This design was run with a modified .lib file in place of the original IHP SG13G2 PDK's. Gate delays, capacitances and power were changed (see the excerpt below), so these are not the results of the original IHP SG13G2. The PDK's .lef, .gds and wire RC files are unchanged.

File: src/rtl/timer_capture_core_if.sv
// Control/status bundle between the timer register file (master) and one input-capture channel (slave).
interface timer_capture_core_if #(
  parameter int CNT_WIDTH  = 32,
  parameter int PSCR_WIDTH = 20,
  parameter int FILT_WIDTH = 4
);
  logic                  en_i;
  logic                  mode_i;
  logic [1:0]            edge_i;
  logic [PSCR_WIDTH-1:0] pscr_i;
  logic [FILT_WIDTH-1:0] filt_i;
  logic                  capie_i;
  logic                  ovie_i;
  logic                  clr_i;
  logic                  capch_i;
  logic [CNT_WIDTH-1:0]  cnt_o;
  logic [CNT_WIDTH-1:0]  cap_o;
  logic                  capif_o;
  logic                  ovr_o;
  logic                  ovif_o;
  logic                  irq_o;

  modport master (
    output en_i, mode_i, edge_i, pscr_i, filt_i, capie_i, ovie_i, clr_i, capch_i,
    input  cnt_o, cap_o, capif_o, ovr_o, ovif_o, irq_o
  );

  modport slave (
    input  en_i, mode_i, edge_i, pscr_i, filt_i, capie_i, ovie_i, clr_i, capch_i,
    output cnt_o, cap_o, capif_o, ovr_o, ovif_o, irq_o
  );
endinterface

File: src/rtl/timer_capture_core.sv
// Input-capture channel: sync -> optional glitch filter -> edge detect -> latch prescaled timebase.
// Define TIMER_CAPTURE_FILTER_EN to insert the N+1-cycle digital filter ahead of edge detect.
module timer_capture_core #(
  parameter int CNT_WIDTH  = 32,
  parameter int PSCR_WIDTH = 20,
  parameter int FILT_WIDTH = 4
) (
  input  logic                 clk_i,
  input  logic                 rst_n_i,
  timer_capture_core_if.slave  bus
);

  logic                  sync1_q, sync2_q, lvl_q, prev_q;
  logic                  lvl_d;
  logic [PSCR_WIDTH-1:0] div_q, div_d, plast;
  logic [CNT_WIDTH-1:0]  cnt_q, cnt_d, cap_q, cap_d;
  logic                  capif_q, capif_d, ovr_q, ovr_d, ovif_q, ovif_d;
  logic                  rise, fall, edge_hit, cap_evt, tick, wrap;

`ifdef TIMER_CAPTURE_FILTER_EN
  logic                  filt_q, filt_d;
  logic [FILT_WIDTH-1:0] run_q, run_d;

  // Level flips only after N+1 consecutive disagreeing samples; any agreement restarts the run.
  always_comb begin
    filt_d = filt_q;
    run_d  = '0;
    if (sync2_q != filt_q) begin
      if (run_q == bus.filt_i) filt_d = sync2_q;
      else                     run_d  = run_q + 1'b1;
    end
  end

  always_ff @(posedge clk_i or negedge rst_n_i) begin
    if (!rst_n_i) begin
      filt_q <= 1'b0;
      run_q  <= '0;
    end else begin
      filt_q <= filt_d;
      run_q  <= run_d;
    end
  end

  assign lvl_d = filt_q;
`else
  assign lvl_d = sync2_q;
`endif

  assign plast = (bus.pscr_i < PSCR_WIDTH'(2)) ? PSCR_WIDTH'(1) : bus.pscr_i - 1'b1;
  // >= so that shrinking the ratio below the current div ticks on the next cycle
  assign tick  = bus.en_i & (div_q >= plast);
  assign wrap  = tick & (&cnt_q);

  assign rise = lvl_q & ~prev_q;
  assign fall = ~lvl_q & prev_q;

  always_comb begin
    case (bus.edge_i)
      2'b01:   edge_hit = fall;
      2'b10:   edge_hit = rise | fall;
      default: edge_hit = rise;
    endcase
  end

  assign cap_evt = bus.en_i & edge_hit;

  always_comb begin
    div_d   = div_q;
    cnt_d   = cnt_q;
    cap_d   = cap_q;
    capif_d = capif_q;
    ovr_d   = ovr_q;
    ovif_d  = ovif_q;
    if (!bus.en_i) begin
      div_d = '0;
      cnt_d = '0;
    end else if (cap_evt && bus.mode_i) begin
      div_d = '0;
      cnt_d = '0;
    end else if (tick) begin
      div_d = '0;
      cnt_d = cnt_q + 1'b1;
    end else begin
      div_d = div_q + 1'b1;
    end
    // Clear first so a coincident capture or wrap wins.
    if (bus.clr_i) begin
      capif_d = 1'b0;
      ovr_d   = 1'b0;
      ovif_d  = 1'b0;
    end
    if (cap_evt) begin
      cap_d   = cnt_q;
      capif_d = 1'b1;
      if (capif_q) ovr_d = 1'b1;
    end
    if (wrap) ovif_d = 1'b1;
  end

  always_ff @(posedge clk_i or negedge rst_n_i) begin
    if (!rst_n_i) begin
      sync1_q <= 1'b0;
      sync2_q <= 1'b0;
      lvl_q   <= 1'b0;
      prev_q  <= 1'b0;
      div_q   <= '0;
      cnt_q   <= '0;
      cap_q   <= '0;
      capif_q <= 1'b0;
      ovr_q   <= 1'b0;
      ovif_q  <= 1'b0;
    end else begin
      sync1_q <= bus.capch_i;
      sync2_q <= sync1_q;
      lvl_q   <= lvl_d;
      prev_q  <= lvl_q;
      div_q   <= div_d;
      cnt_q   <= cnt_d;
      cap_q   <= cap_d;
      capif_q <= capif_d;
      ovr_q   <= ovr_d;
      ovif_q  <= ovif_d;
    end
  end

  assign bus.cnt_o   = cnt_q;
  assign bus.cap_o   = cap_q;
  assign bus.capif_o = capif_q;
  assign bus.ovr_o   = ovr_q;
  assign bus.ovif_o  = ovif_q;
  assign bus.irq_o   = (bus.capie_i & capif_q) | (bus.ovie_i & ovif_q);

endmodule

File: src/flat_wrapper.sv
// flat-port wrapper written by rule: the top's interface ports become plain ports
module timer_capture_core_flat 
#(
  parameter int CNT_WIDTH  = 32,
  parameter int PSCR_WIDTH = 20,
  parameter int FILT_WIDTH = 4
)
  (clk_i, rst_n_i, bus_en_i, bus_mode_i, bus_edge_i, bus_pscr_i, bus_filt_i, bus_capie_i, bus_ovie_i, bus_clr_i, bus_capch_i, bus_cnt_o, bus_cap_o, bus_capif_o, bus_ovr_o, bus_ovif_o, bus_irq_o);
  timer_capture_core_if #(.CNT_WIDTH(CNT_WIDTH), .PSCR_WIDTH(PSCR_WIDTH), .FILT_WIDTH(FILT_WIDTH)) bus_i ();
  input  logic clk_i;
  input  logic rst_n_i;
  input wire logic [$bits(bus_i.en_i)-1:0] bus_en_i;
  input wire logic [$bits(bus_i.mode_i)-1:0] bus_mode_i;
  input wire logic [$bits(bus_i.edge_i)-1:0] bus_edge_i;
  input wire logic [$bits(bus_i.pscr_i)-1:0] bus_pscr_i;
  input wire logic [$bits(bus_i.filt_i)-1:0] bus_filt_i;
  input wire logic [$bits(bus_i.capie_i)-1:0] bus_capie_i;
  input wire logic [$bits(bus_i.ovie_i)-1:0] bus_ovie_i;
  input wire logic [$bits(bus_i.clr_i)-1:0] bus_clr_i;
  input wire logic [$bits(bus_i.capch_i)-1:0] bus_capch_i;
  output wire logic [$bits(bus_i.cnt_o)-1:0] bus_cnt_o;
  output wire logic [$bits(bus_i.cap_o)-1:0] bus_cap_o;
  output wire logic [$bits(bus_i.capif_o)-1:0] bus_capif_o;
  output wire logic [$bits(bus_i.ovr_o)-1:0] bus_ovr_o;
  output wire logic [$bits(bus_i.ovif_o)-1:0] bus_ovif_o;
  output wire logic [$bits(bus_i.irq_o)-1:0] bus_irq_o;
  assign bus_i.en_i = bus_en_i;
  assign bus_i.mode_i = bus_mode_i;
  assign bus_i.edge_i = bus_edge_i;
  assign bus_i.pscr_i = bus_pscr_i;
  assign bus_i.filt_i = bus_filt_i;
  assign bus_i.capie_i = bus_capie_i;
  assign bus_i.ovie_i = bus_ovie_i;
  assign bus_i.clr_i = bus_clr_i;
  assign bus_i.capch_i = bus_capch_i;
  assign bus_cnt_o = bus_i.cnt_o;
  assign bus_cap_o = bus_i.cap_o;
  assign bus_capif_o = bus_i.capif_o;
  assign bus_ovr_o = bus_i.ovr_o;
  assign bus_ovif_o = bus_i.ovif_o;
  assign bus_irq_o = bus_i.irq_o;
  timer_capture_core #(.CNT_WIDTH(CNT_WIDTH), .PSCR_WIDTH(PSCR_WIDTH), .FILT_WIDTH(FILT_WIDTH)) u_core (.clk_i(clk_i), .rst_n_i(rst_n_i), .bus(bus_i));
endmodule
File: config.mk
export PLATFORM = ihp-sg13g2
export DESIGN_NAME = timer_capture_core_flat
export DESIGN_NICKNAME = d
export VERILOG_FILES = /design/src/rtl/timer_capture_core_if.sv /design/src/rtl/timer_capture_core.sv /design/src/flat_wrapper.sv
export SDC_FILE = /design/constraint.sdc
export NUM_CORES = 1
export LEC_CHECK = 0
export BUFFER_PORTS_ARGS = -buffer_cell sg13g2_buf_1
export CAP_MARGIN = 15
export CORE_MARGIN = 22
export CORE_UTILIZATION = 35
export CTS_BUF_LIST = sg13g2_buf_4
export DETAILED_ROUTE_END_ITERATION = 7
export GPL_ROUTABILITY_DRIVEN = 0
export GPL_TIMING_DRIVEN = 1
export LIB_FILES = /design/modified/sg13g2_stdcell_typ_1p20V_25C.lib
export PLACE_DENSITY = 0.62
export SYNTH_ARGS = -nofsm -noshare
export SYNTH_HDL_FRONTEND = slang
export SYNTH_SLANG_ARGS = --single-unit
File: constraint.sdc
create_clock -name clk_i -period 7.7 [get_ports clk_i]
set_clock_uncertainty 0.15 [all_clocks]
set_input_delay 1.54 -clock clk_i [delete_from_list [all_inputs] [get_ports clk_i]]
set_output_delay 1.54 -clock clk_i [all_outputs]
set_load 0.02 [all_outputs]
File: ihp-sg13g2_excerpts/config.mk
# From ihp-sg13g2/config.mk (excerpt)
# A value set with ?= is a default, which the design's own settings replace.
export DONT_USE_CELLS += \
sg13g2_lgcp_1 \
sg13g2_sighold \
sg13g2_slgcp_1 \
sg13g2_dfrbp_2
export IO_PLACER_V ?= Metal2
export IO_PLACER_H ?= Metal3
export MIN_ROUTING_LAYER    ?= Metal2
export MAX_ROUTING_LAYER    ?= Metal5
File: ihp-sg13g2_excerpts/tech.lef
# From ihp-sg13g2/lef/sg13g2_tech.lef (excerpt)
LAYER Metal2
  TYPE ROUTING ;
  DIRECTION VERTICAL ;
  PITCH 0.48 ;
  WIDTH 0.20 ;
END Metal2
LAYER Metal3
  TYPE ROUTING ;
  DIRECTION HORIZONTAL ;
  PITCH 0.42 ;
  WIDTH 0.20 ;
END Metal3
LAYER Metal4
  TYPE ROUTING ;
  DIRECTION VERTICAL ;
  PITCH 0.48 ;
  WIDTH 0.20 ;
END Metal4
LAYER Metal5
  TYPE ROUTING ;
  DIRECTION HORIZONTAL ;
  PITCH 0.42 ;
  WIDTH 0.20 ;
END Metal5
# From ihp-sg13g2/lef/sg13g2_stdcell.lef (excerpt)
SITE CoreSite
  CLASS CORE ;
  SIZE 0.48 BY 3.78 ;
END CoreSite
File: ihp-sg13g2_excerpts/setRC.tcl
# From ihp-sg13g2/setRC.tcl (excerpt)
# Resistance in kohm and capacitance in pF, per um of wire. Final timing uses extracted values instead.
set_layer_rc -layer Metal2 -resistance 2.53519E-03 -capacitance 1.69121E-04
set_layer_rc -layer Metal3 -resistance 1.54329E-03 -capacitance 1.82832E-04
set_layer_rc -layer Metal4 -resistance 6.31424E-04 -capacitance 1.66454E-04
set_layer_rc -layer Metal5 -resistance 6.84051E-04 -capacitance 8.57431E-05
set_wire_rc -signal -resistance 2.07259E-03 -capacitance 1.73072E-04
set_wire_rc -clock -resistance 2.48603E-03 -capacitance 1.44812E-04
File: ihp-sg13g2_excerpts/modified/cells.lib
/* modified .lib (not the original values) */
/* Excerpt of the modified library that the flow read. It holds, for a selection of cell families,
   the type with the most total area after synthesis of the first run. Some cells of the worst setup
   path after synthesis of the first run are included. Delay tables are given for some arcs of that
   path, cut to the rows and columns near its slews and loads. Where several tables fit an arc's
   edges, the slowest sets its delay; tables that set no delay on this path are left out. Further
   tables are examples, with their first few index points only. Other cells, attributes and tables
   are omitted. */
/* /design/modified/sg13g2_stdcell_typ_1p20V_25C.lib (modified) */
library (sg13g2_stdcell_typ_1p20V_25C) {
  delay_model : table_lookup;
  capacitive_load_unit (1,pf);
  leakage_power_unit : "1pW";
  time_unit : "1ns";
  voltage_unit : "1V";
  nom_voltage : 1.2;
  power_lut_template (POWER_7x7ds1) {
    variable_1 : input_transition_time;
    variable_2 : total_output_net_capacitance;
  }
  lu_table_template (TIMING_DELAY_7x7ds1) {
    variable_1 : input_net_transition;
    variable_2 : total_output_net_capacitance;
  }
  power_lut_template (passive_POWER_7x1ds1) {
    variable_1 : input_transition_time;
  }
  cell (sg13g2_a21oi_1) {
    area : 9.072;
    cell_leakage_power : 50.3699;
    pin (Y) {
      direction : "output";
      function : "!((A1*A2)+B1)";
      max_capacitance : 0.3;
    }
    pin (A1) {
      direction : "input";
      capacitance : 0.00319476;
    }
    pin (A2) {
      direction : "input";
      capacitance : 0.00323246;
    }
    pin (B1) {
      direction : "input";
      capacitance : 0.00305099;
    }
  }
  cell (sg13g2_a221oi_1) {
    area : 14.5152;
    pin (Y) {
      direction : "output";
      function : "!((A1*A2)+(B1*B2)+C1)";
      max_capacitance : 0.3;
      timing () {
        related_pin : "C1";
        timing_sense : negative_unate;
        timing_type : combinational;
        when : "(!A1 * !A2 * B1 * !B2)";
        cell_rise (TIMING_DELAY_7x7ds1) {
          index_1 ("0.0186, 0.0966, 0.174");
          index_2 ("0.001, 0.0234, 0.039");
          values ( \
            "0.0912531, 0.341828, 0.512545", \
            "0.13385, 0.39027, 0.561735", \
            "0.163938, 0.43837, 0.609661" \
          );
        }
      }
    }
    pin (A1) {
      direction : "input";
      capacitance : 0.00314454;
    }
    pin (A2) {
      direction : "input";
      capacitance : 0.00318262;
    }
    pin (B1) {
      direction : "input";
      capacitance : 0.0031;
    }
    pin (B2) {
      direction : "input";
      capacitance : 0.00320183;
    }
    pin (C1) {
      direction : "input";
      capacitance : 0.00302725;
    }
  }
  cell (sg13g2_and2_1) {
    area : 9.072;
    cell_leakage_power : 60.5484;
    pin (X) {
      direction : "output";
      function : "(A*B)";
      max_capacitance : 0.3;
      timing () {
        related_pin : "A";
        timing_sense : positive_unate;
        timing_type : combinational;
        cell_rise (TIMING_DELAY_7x7ds1) {
          index_1 ("0.0186, 0.0966, 0.174");
          index_2 ("0.001, 0.0234, 0.039");
          values ( \
            "0.108728, 0.221534, 0.293207", \
            "0.161519, 0.275922, 0.34747", \
            "0.196162, 0.31192, 0.383839" \
          );
        }
      }
    }
    pin (A) {
      direction : "input";
      capacitance : 0.00284767;
    }
    pin (B) {
      direction : "input";
      capacitance : 0.00284045;
    }
  }
  cell (sg13g2_buf_1) {
    area : 7.2576;
    cell_leakage_power : 83.8409;
    pin (X) {
      direction : "output";
      function : "A";
      max_capacitance : 0.3;
    }
    pin (A) {
      direction : "input";
      capacitance : 0.00235393;
    }
  }
  cell (sg13g2_buf_2) {
    area : 9.072;
    pin (X) {
      direction : "output";
      function : "A";
      max_capacitance : 0.6;
      timing () {
        related_pin : "A";
        timing_sense : positive_unate;
        timing_type : combinational;
        cell_rise (TIMING_DELAY_7x7ds1) {
          index_1 ("0.0966, 0.174");
          index_2 ("0.001, 0.0468");
          values ( \
            "0.164575, 0.289912", \
            "0.20721, 0.335155" \
          );
        }
      }
    }
    pin (A) {
      direction : "input";
      capacitance : 0.00272403;
    }
  }
  cell (sg13g2_dfrbpq_1) {
    area : 48.9888;
    cell_leakage_power : 224.627;
    pin (Q) {
      direction : "output";
      function : "IQ";
      max_capacitance : 0.3;
      timing () {
        related_pin : "CLK";
        timing_sense : non_unate;
        timing_type : rising_edge;
        cell_rise (TIMING_DELAY_7x7ds1) {
          index_1 ("0.0186, 0.0966");
          index_2 ("0.001, 0.0234, 0.039");
          values ( \
            "0.27042, 0.383292, 0.458229", \
            "0.335418, 0.449284, 0.524422" \
          );
        }
      }
    }
    pin (CLK) {
      direction : "input";
      capacitance : 0.00368367;
      internal_power () {
        rise_power (passive_POWER_7x1ds1) {
          index_1 ("0.0186, 0.0966");
          values ( \
            "0.00574434, 0.00554346" \
          );
        }
      }
    }
    pin (D) {
      direction : "input";
      capacitance : 0.00188809;
    }
    pin (RESET_B) {
      direction : "input";
      capacitance : 0.00676526;
    }
    ff (IQ,IQN) {
      clear : "RESET_B'";
      clocked_on : "CLK";
      next_state : "D";
    }
  }
  cell (sg13g2_inv_1) {
    area : 5.4432;
    cell_leakage_power : 25.8313;
    pin (Y) {
      direction : "output";
      function : "!(A)";
      max_capacitance : 0.3;
      timing () {
        related_pin : "A";
        timing_sense : negative_unate;
        timing_type : combinational;
        cell_rise (TIMING_DELAY_7x7ds1) {
          index_1 ("0.0186, 0.0966, 0.174");
          index_2 ("0.001, 0.0234");
          values ( \
            "0.0390729, 0.161304", \
            "0.0756835, 0.24202", \
            "0.0939727, 0.305957" \
          );
        }
      }
    }
    pin (A) {
      direction : "input";
      capacitance : 0.00335492;
    }
  }
  cell (sg13g2_mux2_1) {
    area : 18.144;
    cell_leakage_power : 137.95;
    pin (X) {
      direction : "output";
      function : "(!S*A0)+(S*A1)";
      max_capacitance : 0.3;
      timing () {
        related_pin : "A0";
        timing_sense : positive_unate;
        timing_type : combinational;
        cell_fall (TIMING_DELAY_7x7ds1) {
          index_1 ("0.0186, 0.0966");
          index_2 ("0.001, 0.0234");
          values ( \
            "0.187568, 0.331219", \
            "0.248551, 0.394307" \
          );
        }
      }
      internal_power () {
        related_pin : "S";
        rise_power (POWER_7x7ds1) {
          index_1 ("0.0186, 0.0966, 0.174");
          index_2 ("0.001, 0.0234, 0.039");
          values ( \
            "0.00635374, 0.00662016, 0.00663941", \
            "0.0062898, 0.00654271, 0.00658359", \
            "0.00626796, 0.00647131, 0.00651443" \
          );
        }
      }
    }
    pin (A0) {
      direction : "input";
      capacitance : 0.00255811;
    }
    pin (A1) {
      direction : "input";
      capacitance : 0.00265384;
    }
    pin (S) {
      direction : "input";
      capacitance : 0.00464629;
    }
  }
  cell (sg13g2_nand2_1) {
    area : 7.2576;
    cell_leakage_power : 40.6228;
    pin (Y) {
      direction : "output";
      function : "!(A*B)";
      max_capacitance : 0.3;
    }
    pin (A) {
      direction : "input";
      capacitance : 0.00271277;
    }
    pin (B) {
      direction : "input";
      capacitance : 0.00279943;
    }
  }
  cell (sg13g2_nand4_1) {
    area : 10.8864;
    pin (Y) {
      direction : "output";
      function : "!(A*B*C*D)";
      max_capacitance : 0.3;
      timing () {
        related_pin : "A";
        timing_sense : negative_unate;
        timing_type : combinational;
        cell_fall (TIMING_DELAY_7x7ds1) {
          index_1 ("0.3294, 0.6408");
          index_2 ("0.001, 0.0234, 0.039");
          values ( \
            "0.226675, 0.642198, 0.872111", \
            "0.295038, 0.811308, 1.07574" \
          );
        }
      }
    }
    pin (A) {
      direction : "input";
      capacitance : 0.00269877;
    }
    pin (B) {
      direction : "input";
      capacitance : 0.00282972;
    }
    pin (C) {
      direction : "input";
      capacitance : 0.00284733;
    }
    pin (D) {
      direction : "input";
      capacitance : 0.00281938;
    }
  }
  cell (sg13g2_nor2_1) {
    area : 7.2576;
    cell_leakage_power : 72.1434;
    pin (Y) {
      direction : "output";
      function : "!(A+B)";
      max_capacitance : 0.3;
    }
    pin (A) {
      direction : "input";
      capacitance : 0.00316231;
    }
    pin (B) {
      direction : "input";
      capacitance : 0.00303582;
    }
  }
  cell (sg13g2_nor2_2) {
    area : 10.8864;
    pin (Y) {
      direction : "output";
      function : "!(A+B)";
      max_capacitance : 0.3;
      timing () {
        related_pin : "A";
        timing_sense : negative_unate;
        timing_type : combinational;
        cell_rise (TIMING_DELAY_7x7ds1) {
          index_1 ("0.0186, 0.0966, 0.174");
          index_2 ("0.001, 0.0234, 0.039");
          values ( \
            "0.0740618, 0.199662, 0.284933", \
            "0.117929, 0.257368, 0.344136", \
            "0.14023, 0.302172, 0.394001" \
          );
        }
      }
    }
    pin (A) {
      direction : "input";
      capacitance : 0.00603545;
    }
    pin (B) {
      direction : "input";
      capacitance : 0.00582849;
    }
  }
  cell (sg13g2_o21ai_1) {
    area : 9.072;
    cell_leakage_power : 89.9144;
    pin (Y) {
      direction : "output";
      function : "!((A1+A2)*B1)";
      max_capacitance : 0.3;
      timing () {
        related_pin : "A2";
        timing_sense : negative_unate;
        timing_type : combinational;
        cell_fall (TIMING_DELAY_7x7ds1) {
          index_1 ("0.0186, 0.0966");
          index_2 ("0.001, 0.0234, 0.039");
          values ( \
            "0.0471869, 0.160408, 0.237432", \
            "0.0750787, 0.202489, 0.280508" \
          );
        }
      }
      internal_power () {
        related_pin : "B1";
        rise_power (POWER_7x7ds1) {
          index_1 ("0.0186, 0.0966");
          index_2 ("0.001, 0.0234");
          values ( \
            "0.000914854, 0.00119228", \
            "0.000832005, 0.00106478" \
          );
        }
      }
    }
    pin (A1) {
      direction : "input";
      capacitance : 0.00286582;
    }
    pin (A2) {
      direction : "input";
      capacitance : 0.00283951;
    }
    pin (B1) {
      direction : "input";
      capacitance : 0.00272819;
    }
  }
  cell (sg13g2_or4_1) {
    area : 14.5152;
    cell_leakage_power : 88.1174;
    pin (X) {
      direction : "output";
      function : "(A+B+C+D)";
      max_capacitance : 0.3;
      timing () {
        related_pin : "C";
        timing_sense : positive_unate;
        timing_type : combinational;
        cell_fall (TIMING_DELAY_7x7ds1) {
          index_1 ("0.0186, 0.0966, 0.174");
          index_2 ("0.001, 0.0234");
          values ( \
            "0.330814, 0.503225", \
            "0.381811, 0.555495", \
            "0.42433, 0.599712" \
          );
        }
      }
    }
    pin (A) {
      direction : "input";
      capacitance : 0.00266549;
    }
    pin (B) {
      direction : "input";
      capacitance : 0.00257206;
    }
    pin (C) {
      direction : "input";
      capacitance : 0.00253832;
    }
    pin (D) {
      direction : "input";
      capacitance : 0.00245376;
    }
  }
  cell (sg13g2_xnor2_1) {
    area : 14.5152;
    cell_leakage_power : 85.6975;
    pin (Y) {
      direction : "output";
      function : "!(A^B)";
      max_capacitance : 0.3;
      timing () {
        related_pin : "A";
        timing_sense : non_unate;
        timing_type : combinational;
        cell_rise (TIMING_DELAY_7x7ds1) {
          index_1 ("0.0186, 0.0966, 0.174");
          index_2 ("0.001, 0.0234");
          values ( \
            "0.0870338, 0.298264", \
            "0.1311, 0.349733", \
            "0.158476, 0.394187" \
          );
        }
      }
    }
    pin (A) {
      direction : "input";
      capacitance : 0.00545314;
    }
    pin (B) {
      direction : "input";
      capacitance : 0.00493566;
    }
  }
}
Results with the modified .lib:
# The excerpt's cells in the synthesized netlist of the first run

Instances and area:

| cell             | number | total area (um^2) |
|---|---|---|
| dfrbpq_1         | 91     | 4458.0 |
| mux2_1           | 34     | 616.9 |
| o21ai_1          | 63     | 571.5 |
| or4_1            | 30     | 435.5 |
| nand2_1          | 45     | 326.6 |
| xnor2_1          | 21     | 304.8 |
| nor2_1           | 39     | 283.0 |
| a21oi_1          | 31     | 281.2 |
| nand4_1          | 22     | 239.5 |
| nor2_2           | 20     | 217.7 |
| buf_1            | 21     | 152.4 |
| inv_1            | 27     | 147.0 |
| buf_2            | 16     | 145.2 |
| and2_1           | 13     | 117.9 |
| a221oi_1         | 8      | 116.1 |
| other types (17) | 133    | 1560.1 |
| all cells        | 614    | 9973.5 |

# Cell delays on the worst setup path before layout of the first run

OpenSTA, ideal clock, no wires.

Kind: input to register
Arrival at the input port: 1.5400 ns

Arcs:

| cell     | timing arc | edge in and out | input transition (ns) | output load (pF) | cell delay (ns) |
|---|---|---|---|---|---|
| buf_2    | A->X       | fall->fall      | 0.0000                | 0.0347           | 0.1714 |
| nor4_2   | C->Y       | fall->rise      | 0.1129                | 0.0161           | 0.3958 |
| nand4_1  | A->Y       | rise->fall      | 0.3767                | 0.0158           | 0.5209 |
| nor2_2   | B->Y       | fall->rise      | 0.4492                | 0.0136           | 0.3107 |
| mux2_1   | S->X       | rise->fall      | 0.2701                | 0.0025           | 0.4180 |
| mux2_1   | A0->X      | fall->fall      | 0.0717                | 0.0025           | 0.2387 |
| or4_1    | C->X       | fall->fall      | 0.0672                | 0.0030           | 0.3776 |
| a221oi_1 | C1->Y      | fall->rise      | 0.0852                | 0.0028           | 0.1478 |
| buf_2    | A->X       | rise->rise      | 0.1614                | 0.0146           | 0.2381 |
| buf_8    | A->X       | rise->rise      | 0.0823                | 0.0310           | 0.1736 |
| o21ai_1  | A2->Y      | rise->fall      | 0.0556                | 0.0175           | 0.1489 |
| buf_8    | A->X       | fall->fall      | 0.1700                | 0.0608           | 0.2566 |
| nor2_2   | A->Y       | fall->rise      | 0.0761                | 0.0019           | 0.1117 |

Data arrival time: 5.0498 ns
Data required time: 7.3109 ns
Slack: 2.2611 ns

Results with the modified .lib:
==> qor.txt, run 1 <==
Layout Nets: 767
Stages on the worst setup path: 14
Residual DRC count: 0
R2R setup slack: 3.09 ns
Ratio of final minimum period to clock period: 85.81%
Routed via count: 4892
Layout area overhead: 9.423%
Htree depth: 4
Reg2reg start: u_core.div_q[4]
CTS clock-pin slew for the worst setup and hold paths: 0.10 ns
Diode count: 0
Pins Over Slew Limit: 0
Max-fanout violation count: 1
Crit path kind: in2reg
DPL Wire Length: 16390 µm
PortBufs: 97
Total power: 592.2 µW
Initial cell density of the core: 35.59%
Syn Nets: 648
CP top delay family: simple AND/OR/NAND/NOR gates
Number of iterations in the first detailed-routing pass: 5
WHS Endpoint: u_core.lvl_q
Max incr delay on CP: 0.64 ns
CTS root buf: buf_4
Slew @ Worst Pin: 0.8630 ns
DR WL/cell: 28.00 µm
Worst slew margin: 65.58%
# clock sinks: 91
Slowest CP cell: or4_1
Share of layout cells above drive strength 1: 7.065%
Max Buffers Root-to-Sink: 2
Hold_buf cts: 0
Tmin final: 6.608 ns
Number of max-cap violations: 0
Post-CTS setup buffers: 0
Die Y: 212.8 µm
Setup TNS: 0 ns
Status: complete, but fails checks
Die Footprint: 45290 µm²
CTS buffer count: 17
Initial antenna violation count: 0
Cells after synthesis: 614
Worst skew pair latency: 0.57 ns
Pwr Density: 54.26 nW/µm²
CTS tree: done
I/O Pins: 102
Post-Syn Area: 9974 µm²
Number of global-route vias before repair: 4904
Hold slack: 0.2283 ns
Yosys warnings: 1
Top post-synthesis cells by area: dfrbpq_1 45%, mux2_1 6.2%, o21ai_1 5.7%
Cell repeated most along the worst path: buf_1
Hold Fails Final Rpt: 0
Seq cells post-synth: 91
DP Area: 10590 µm²
CP required: 7.90 ns
Mapped Avg Cell Area: 16.24 µm²
First-pass GRT wire length: 32450 µm
Worst-path cell chain: buf_1, buf_1, or4_1, nor3_2, nand4_1, nand4_1, nand3_1, or4_1, a221oi_1, buf_1, buf_2, buf_1, or3_1, a21oi_1
Initial drt markers: 268
Leak Pwr: 742.4 nW
# resized after CTS: 0
Cells on worst reg2reg path: 12
Unrepaired setup endpoints after global routing: false
Top_reg_cell synth: dfrbpq_1
Vias per inst: 6.647
Largest net degree at the start of global routing: 17
Failing checks: max-fanout violations
Total track usage: 6.124%
R2R Path End: u_core.bus.cnt_o[15]
Startpoint types: input pin
Crit path capture type: flip-flop
Synth top area share: 44.70%
CP Buf/Inv Count: 5
Max VDD drop: 0.5862 mV
Worst hold path class: reg2reg
Hold_sp: u_core.lvl_d
Count of cell types in the netlist: 32
Die Wd: 212.8 µm
Synth area leader: dfrbpq_1
Core Rows: 44
Worst Hold Path Cells: 0
Final Cell Area: 10910 µm²
Core ar.: 28020 µm²
Sequential area share after synthesis: 44.70%
Tapcells inserted: 0
Post-route ant nets: 0
Max Clock Freq: 151.3 MHz
WL final: 20610 µm
Critical path arrival: 6.80 ns
Final setup vio count: 0
Maximum fanout along the worst path: 8
GR Overflow Total: 0
metrics by stage:
| stage | instances | util (%) | setup WS [ns] |
|---|---|---|---|
| finish | 736 | 38.95 | 1.092 |
| global route | 736 | 38.95 | 0.7815 |
| CTS | 736 | 38.95 | 1.195 |
| detailed placement | 714 | 37.81 | 0.5557 |
| global placement | 714 | 37.81 | 0.7301 |
| floorplan | 614 | - | 2.261 |
worst max path at each step:
stage | startpoint | endpoint | slack, ns
3_3_place_gp | bus_pscr_i[1] | u_core.bus.cnt_o[15] | 0.73
5_1_grt | bus_pscr_i[1] | u_core.bus.cnt_o[15] | 0.78
2_1_floorplan | bus_pscr_i[1] | u_core.div_q[9] | 2.26
6_report | bus_pscr_i[1] | u_core.bus.cnt_o[15] | 1.09
4_1_cts | bus_pscr_i[1] | u_core.bus.cnt_o[15] | 1.19
3_5_place_dp | bus_pscr_i[1] | u_core.bus.cnt_o[15] | 0.56
layout make-up:
type / count / area, µm²
Timing Repair Buffer: 149 / 1119
Inverter: 27 / 147.0
Sequential cell: 91 / 4458
Fill cell: 1759 / 17110
Multi-Input combinational cell: 447 / 4870
Clock buffer: 22 / 319.3
synth_stat cells, types with 5 or more instances:
library cell	n
and4_1	6
mux2_1	34
nand3_1	26
xnor2_1	21
dfrbpq_1	91
and2_1	13
a22oi_1	8
buf_2	16
buf_4	9
xor2_1	6
or4_1	30
nor2_1	39
buf_1	21
nand2b_1	5
a21oi_1	31
nand2_1	45
nor2_2	20
a221oi_1	8
o21ai_1	63
nor2b_1	6
nor4_1	10
nor3_1	15
or3_1	15
a21o_1	9
and3_1	7
inv_1	27
nand4_1	22
flip-flops by register name, summed over array words and instances, names as in the netlist:
name and cells:
u_core.bus.cnt_o 32, u_core.sync1_q 1, u_core.lvl_q 1, u_core.div_q 20, u_core.lvl_d 1, u_core.bus.capif_o 1
u_core.bus.ovif_o 1, u_core.prev_q 1, u_core.bus.cap_o 32, u_core.bus.ovr_o 1
layout by cell type, fill, tap and decap left out, drive strengths merged, types with 13 or more instances in the layout:
master and n:
a21oi 32, nor3 16, nand2 45, and2 13, xnor2 21, mux2 34
inv 27, nand4 22, buf 171, or3 15, dfrbpq 91, nor4 13
nor2 59, o21ai 63, nand3 26, or4 30
worst reg2reg max path, delay by kind of cell, from the launching register on:
family	cells	stage delay (ns)
compound gates	4	1.24
buf+inv	3	1.18
flops	1	0.48
simple gates	5	1.33
kinds of logic after synthesis:
| group | synth area share [%] |
|---|---|
| multiplexers | 6.185 |
| AO/OA/AOI/OAI | 11.88 |
| flip-flops | 44.70 |
| AND/OR/NAND/NOR | 26.83 |
| XOR/XNOR | 3.930 |
| buffers and inverters | 6.476 |
power by group:
| part | switching (mW) | total (mW) | internal (mW) |
|---|---|---|---|
| registers | 0.00215 | 0.330 | 0.328 |
| logic | 0.0349 | 0.0493 | 0.0144 |
| clock network | 0.121 | 0.213 | 0.0918 |
per-layer routing:
layer	wire, µm	share of wire [%]	global-route usage [%]
Metal3	8992	44	9.588
Metal5	12	0.058	0
Metal4	535	2.6	0.1183
Metal2	11070	54	15.47
(Power assumes the default switching activity.)
==> run 2: changes to the inputs <==
ABC_AREA = 1   (was not set)
PLACE_DENSITY = 0.63   (was 0.62)
Results with the modified .lib:
==> run 2 against run 1 <==
The flow still finishes with violations (max-fanout violations); flip-flop and latch count stayed put; fmax is 3.2% lower; highest routed layer is now Metal4; core utilization is 1.4 points higher; worst hold slack worse by 0.0026 ns; largest power group unchanged; critical path depth is 11 higher; global-route usage is 0.36 points lower; clock-buffer cell count stayed put; clock power hardly changed.
==> qor.txt, run 2 <==
Mapped Avg Cell Area: 14.78 µm² (was 16.24 µm²)
Yosys warnings: 1 (unchanged)
Crit path kind: in2reg (unchanged)
Top layer in use: Metal4 (was Metal5)
Maximum fanout along the worst path: 8 (unchanged)
Reg2reg start: u_core.bus.cnt_o[0] (was u_core.div_q[4])
R2R setup slack: 2.26 ns (was 3.09 ns)
Max Buffers Root-to-Sink: 2 (unchanged)
Seq cells post-synth: 91 (unchanged)
Vias per inst: 5.758 (was 6.647)
I/O Pins: 102 (unchanged)
Die Y: 202.0 µm (was 212.8 µm)
Post-route ant nets: 0 (unchanged)
Metal4 routed WL: 304 µm (was 535 µm)
DPL Wire Length: 14080 µm (was 16390 µm)
CP top delay family: simple AND/OR/NAND/NOR gates (unchanged)
Largest net degree at the start of global routing: 17 (unchanged)
DR WL/cell: 23.80 µm (was 28.00 µm)
Routed via count: 4192 (was 4892)
Critical path arrival: 7.03 ns (was 6.80 ns)
Unrepaired setup endpoints after global routing: false (unchanged)
Tapcells inserted: 0 (unchanged)
Pwr Density: 58.93 nW/µm² (was 54.26 nW/µm²)
R2R Path End: u_core.bus.cnt_o[30] (was u_core.bus.cnt_o[15])
Share of layout cells above drive strength 1: 9.753% (was 7.065%)
Total power: 580.6 µW (was 592.2 µW)
WL final: 17330 µm (was 20610 µm)
Pins Over Slew Limit: 0 (unchanged)
Residual DRC count: 0 (unchanged)
Die Wd: 202.0 µm (was 212.8 µm)
Top post-synthesis cells by area: dfrbpq_1 51%, o21ai_1 8.2%, nand2_1 7.0% (was dfrbpq_1 45%, mux2_1 6.2%, o21ai_1 5.7%)
Slew @ Worst Pin: 0.5438 ns (was 0.8630 ns)
Hold Fails Final Rpt: 0 (unchanged)
Slowest CP cell: buf_1 (was or4_1)
Failing checks: max-fanout violations (unchanged)
Worst slew margin: 78.31% (was 65.58%)
Placed Instances: 706 (was 714)
Number of iterations in the first detailed-routing pass: 4 (was 5)
DP Area: 9533 µm² (was 10590 µm²)
Hold_buf cts: 0 (unchanged)
Post-synth top cells: 91 x dfrbpq_1, 87 x inv_1, 84 x nand2_1 (was 91 x dfrbpq_1, 63 x o21ai_1, 45 x nand2_1)
Cells on worst reg2reg path: 15 (was 12)
Count of cell types in the netlist: 30 (was 32)
Leak Pwr: 620.6 nW (was 742.4 nW)
Initial cell density of the core: 35.79% (was 35.59%)
Most frequent cells in the layout: 132 x buf_1, 91 x dfrbpq_1, 87 x inv_1, 84 x nand2_1, 79 x o21ai_1 (was 144 x buf_1, 91 x dfrbpq_1, 63 x o21ai_1, 45 x nand2_1, 39 x nor2_1)
Final Cell Area: 9852 µm² (was 10910 µm²)
Layout area overhead: 12.82% (was 9.423%)
Htree depth: 4 (unchanged)
Number of global-route vias before repair: 4355 (was 4904)
Status: complete, but fails checks (unchanged)
CTS root buf: buf_4 (unchanged)
Synth area leader: dfrbpq_1 (unchanged)
Core Rows: 41 (was 44)
Max VDD drop: 2.284 mV (was 0.5862 mV)
CTS clock-pin slew for the worst setup and hold paths: 0.10 ns (about the same)
Max-fanout violation count: 1 (unchanged)
Number of max-cap violations: 0 (unchanged)
Setup TNS: 0 ns (unchanged)
Initial antenna violation count: 0 (unchanged)
PortBufs: 97 (unchanged)
Max Clock Freq: 146.5 MHz (was 151.3 MHz)
First-pass GRT wire length: 27950 µm (was 32450 µm)
Max incr delay on CP: 0.48 ns (was 0.64 ns)
# clock sinks: 91 (unchanged)
Initial drt markers: 204 (was 268)
Syn Nets: 625 (was 648)
Die Footprint: 40790 µm² (was 45290 µm²)
Fillers: 1594 (was 1759)
Final setup vio count: 0 (unchanged)
Worst Hold Path Cells: 0 (unchanged)
Worst skew pair latency: 0.57 ns (about the same)
Sequential area share after synthesis: 51.05% (was 44.70%)
Worst hold path class: reg2reg (unchanged)
# resized after CTS: 0 (unchanged)
Post-Syn Area: 8733 µm² (was 9974 µm²)
CP Buf/Inv Count: 7 (was 5)
Metal2 Wirelength: 9539 µm (was 11070 µm)
Commonest non-fill, non-tap cell in the layout: buf_1 (unchanged)
Startpoint types: input pin (unchanged)
Cells after synthesis: 591 (was 614)
Metal3 routed WL: 7484 µm (was 8992 µm)
Cell repeated most along the worst path: nor2_1 (was buf_1)
Top_reg_cell synth: dfrbpq_1 (unchanged)
WHS Endpoint: u_core.lvl_d (was u_core.lvl_q)
GR Overflow Total: 0 (unchanged)
CTS tree: done (unchanged)
Crit path capture type: flip-flop (unchanged)
CP required: 7.90 ns (about the same)
Ratio of final minimum period to clock period: 88.68% (was 85.81%)
Non-Filler Instances: 728 (was 736)
Total track usage: 5.760% (was 6.124%)
Post-CTS setup buffers: 0 (unchanged)
Layout Nets: 759 (was 767)
CTS buffer count: 17 (unchanged)
Core ar.: 24400 µm² (was 28020 µm²)
Tmin final: 6.828 ns (was 6.608 ns)
Most instantiated library cell after synthesis: dfrbpq_1 (unchanged)
Synth top area share: 51.05% (was 44.70%)
Diode count: 0 (unchanged)
Hold_sp: u_core.sync1_q (was u_core.lvl_d)
-- run 2: cell count changes after synthesis, sizes merged, moves of 12 or more --
cell,change
xnor2,-12
mux2,-27
o21ai,+16
or4,-30
nand3,-12
nor4,-13
inv,+70
buf,-31
or3,-15
nand2,+51
-- run 2: worst max path at each step --
stage / startpoint / to / slack (ns) / cells after the start
5_1_grt: bus_pscr_i[2] / u_core.bus.cnt_o[6] / 0.07 / 25
3_3_place_gp: bus_pscr_i[2] / u_core.bus.cnt_o[6] / 0.56 / 25
6_report: bus_pscr_i[2] / u_core.bus.cnt_o[6] / 0.87 / 25
2_1_floorplan: bus_pscr_i[3] / u_core.bus.cnt_o[18] / 1.92 / 23
4_1_cts: bus_pscr_i[2] / u_core.bus.cnt_o[6] / 0.90 / 25
3_5_place_dp: bus_pscr_i[2] / u_core.bus.cnt_o[6] / 0.30 / 25
-- run 2: stage by stage --
stage	setup WS (ns)	utilization, %	hold slack, ns
finish	0.8720	40.38	0.2257
floorplan	1.922	-	0.1771
CTS	0.9000	40.38	0.2296
global placement	0.5631	39.07	0.1821
detailed placement	0.3029	39.07	0.1820
global route	0.06824	40.38	0.2315
-- run 2: report_power, final --
part | internal [mW] | switching (mW)
Clock | 0.0918 | 0.121
Sequential | 0.328 | 0.00134
Combinational | 0.00966 | 0.0283
Total | 0.429 | 0.151
-- run 2: routing by layer --
layer / up-vias / global-route usage, %
Metal1: 2250 / -
Metal2: 1875 / 14.76
Metal3: 67 / 8.851
Metal4: 0 / 0.1075
Metal5: - / 0
-- run 2: area by class of cell --
cell class	count	area, µm²	share of cell area (%)
repair buffers	133	967.1	9.816
flip-flops and latches	91	4458	45.25
multi-input cells	385	3558	36.11
clock buffers	22	319.3	3.241
inverters	97	549.8	5.580
-- run 2: kinds of logic after synthesis --
group	count (synthesis)	share of synthesized area (%)
mux	7	1.454
buf+inv	115	8.207
xor+xnor	10	1.662
flops	91	51.05
compound gates	127	13.42
simple gates	241	24.21
==> run 3: changes to the inputs <==
CORE_UTILIZATION = 45   (was 35)
PLACE_DENSITY = 0.68   (was 0.63)
Results with the modified .lib:
==> run 3 against run 2 <==
Cell count is 0.55% higher; global-route usage rose by 1.2 points; non-clock buffer count up 4; die area shrank 18%; design area is 0.28% higher; critical endpoint is now u_core.bus.cnt_o[12]; the run still ends with max-fanout violations unresolved; fmax rose by 1.7%.
==> qor.txt, run 3 (same netlist as run 2, synthesis figures left out) <==
Worst Hold Path Cells: 0 (unchanged)
Max Clock Freq: 148.9 MHz (was 146.5 MHz)
Worst slew margin: 73.86% (was 78.31%)
PortBufs: 97 (unchanged)
Hold_buf cts: 0 (unchanged)
Core Rows: 36 (was 41)
Share of layout cells above drive strength 1: 9.563% (was 9.753%)
I/O Pins: 102 (unchanged)
Placed Instances: 710 (was 706)
# clock sinks: 91 (unchanged)
Non-Filler Instances: 732 (was 728)
Unrepaired setup endpoints after global routing: false (unchanged)
Post-CTS setup buffers: 0 (unchanged)
R2R Path End: u_core.bus.cnt_o[30] (unchanged)
Largest net degree at the start of global routing: 17 (unchanged)
Max-fanout violation count: 1 (unchanged)
Worst setup path endpoint: u_core.bus.cnt_o[12] (was u_core.bus.cnt_o[6])
Initial antenna violation count: 0 (unchanged)
Die Y: 183.3 µm (was 202.0 µm)
CTS buffer count: 17 (unchanged)
CTS tree: done (unchanged)
Max Buffers Root-to-Sink: 2 (unchanged)
Initial drt markers: 160 (was 204)
First-pass GRT wire length: 27210 µm (was 27950 µm)
Setup TNS: 0 ns (unchanged)
CTS clock-pin slew for the worst setup and hold paths: 0.10 ns (about the same)
Startpoint types: input pin (unchanged)
Initial cell density of the core: 46.10% (was 35.79%)
Htree depth: 4 (unchanged)
Die Footprint: 33600 µm² (was 40790 µm²)
Core ar.: 18940 µm² (was 24400 µm²)
Routed via count: 4203 (was 4192)
Max VDD drop: 1.155 mV (was 2.284 mV)
Die Wd: 183.3 µm (was 202.0 µm)
Crit path capture type: flip-flop (unchanged)
Hold slack: 0.2233 ns (was 0.2257 ns)
DPL Wire Length: 13550 µm (was 14080 µm)
Crit path kind: in2reg (unchanged)
DR WL/cell: 22.68 µm (was 23.80 µm)
Diode count: 0 (unchanged)
Tapcells inserted: 0 (unchanged)
Fillers: 1111 (was 1594)
Pwr Density: 58.89 nW/µm² (was 58.93 nW/µm²)
Vias per inst: 5.742 (was 5.758)
Number of max-cap violations: 0 (unchanged)
Residual DRC count: 0 (unchanged)
R2R setup slack: 2.22 ns (was 2.26 ns)
WL final: 16600 µm (was 17330 µm)
Most frequent cells in the layout: 137 x buf_1, 91 x dfrbpq_1, 87 x inv_1, 84 x nand2_1, 79 x o21ai_1 (was 132 x buf_1, 91 x dfrbpq_1, 87 x inv_1, 84 x nand2_1, 79 x o21ai_1)
Layout area overhead: 13.13% (was 12.82%)
Ratio of final minimum period to clock period: 87.20% (was 88.68%)
# resized after CTS: 0 (unchanged)
Hold Fails Final Rpt: 0 (unchanged)
CP required: 7.84 ns (was 7.90 ns)
Status: complete, but fails checks (unchanged)
Cells on worst reg2reg path: 15 (unchanged)
Commonest non-fill, non-tap cell in the layout: buf_1 (unchanged)
Reg2reg start: u_core.bus.cnt_o[1] (was u_core.bus.cnt_o[0])
Tmin final: 6.715 ns (was 6.828 ns)
GR Overflow Total: 0 (unchanged)
CTS root buf: buf_4 (unchanged)
Number of global-route vias before repair: 4419 (was 4355)
Total power: 581.8 µW (was 580.6 µW)
Layout Nets: 763 (was 759)
Worst skew pair latency: 0.58 ns (was 0.57 ns)
Total track usage: 6.947% (was 5.760%)
Slew @ Worst Pin: 0.6554 ns (was 0.5438 ns)
Final setup vio count: 0 (unchanged)
Maximum fanout along the worst path: 8 (unchanged)
Critical path startpoint: bus_pscr_i[1] (was bus_pscr_i[2])
Worst hold path class: reg2reg (unchanged)
Number of iterations in the first detailed-routing pass: 4 (unchanged)
Critical path arrival: 6.86 ns (was 7.03 ns)
Post-route ant nets: 0 (unchanged)
Pins Over Slew Limit: 0 (unchanged)
Leak Pwr: 396.8 nW (was 620.6 nW)
Failing checks: max-fanout violations (unchanged)
run 3: area by class of cell:
type / instances / area [µm²] / area share (%)
Inverter: 97 / 549.8 / 5.565
Sequential cell: 91 / 4458 / 45.12
Clock buffer: 22 / 319.3 / 3.232
Multi-Input combinational cell: 385 / 3558 / 36.01
Timing Repair Buffer: 137 / 994.3 / 10.06
run 3: worst min-delay path by stage:
stage	from	end	slack, ns
final	u_core.lvl_d	u_core.lvl_q	0.22
after global routing	u_core.lvl_d	u_core.lvl_q	0.23
after global placement	u_core.lvl_d	u_core.lvl_q	0.18
after detailed placement	u_core.lvl_d	u_core.lvl_q	0.18
after CTS	u_core.lvl_d	u_core.lvl_q	0.23
after floorplan	u_core.sync1_q	u_core.lvl_d	0.18
run 3: power breakdown:
group	total [mW]	internal [mW]	switching, mW
combinational	0.0378	0.00978	0.0280
sequential	0.329	0.327	0.00148
clock	0.215	0.0919	0.123
total	0.582	0.429	0.152
run 3: routing by layer:
layer | GRT usage (%) | routed length, µm
Metal3 | 11.57 | 7856
Metal4 | 0 | 296
Metal5 | 0 | 13
Metal2 | 16.80 | 8437
run 3: metrics by stage:
stage / utilization, % / area (µm²) / setup slack [ns]
global placement: 50.47 / 9560 / 0.6750
CTS: 52.16 / 9879 / 1.044
floorplan: - / 8733 / 1.922
detailed placement: 50.47 / 9560 / 0.4274
finish: 52.16 / 9879 / 0.9853
global route: 52.16 / 9879 / 0.1834
run 3: critical path, cell delays in order:
cell and delay [ns]:
buf_1 0.16, nor2_1 0.40, nand3_1 0.47, nor2_2 0.28, nand2_2 0.20, nor2_2 0.16
inv_2 0.12, nor2_1 0.15, inv_1 0.18, nor2_2 0.24, nand2_2 0.18, xnor2_1 0.16
nand2_1 0.20, xnor2_1 0.19, nor2b_1 0.27, inv_1 0.11, o21ai_1 0.55, buf_1 0.50
buf_1 0.38, a21oi_1 0.20, nor3_1 0.24
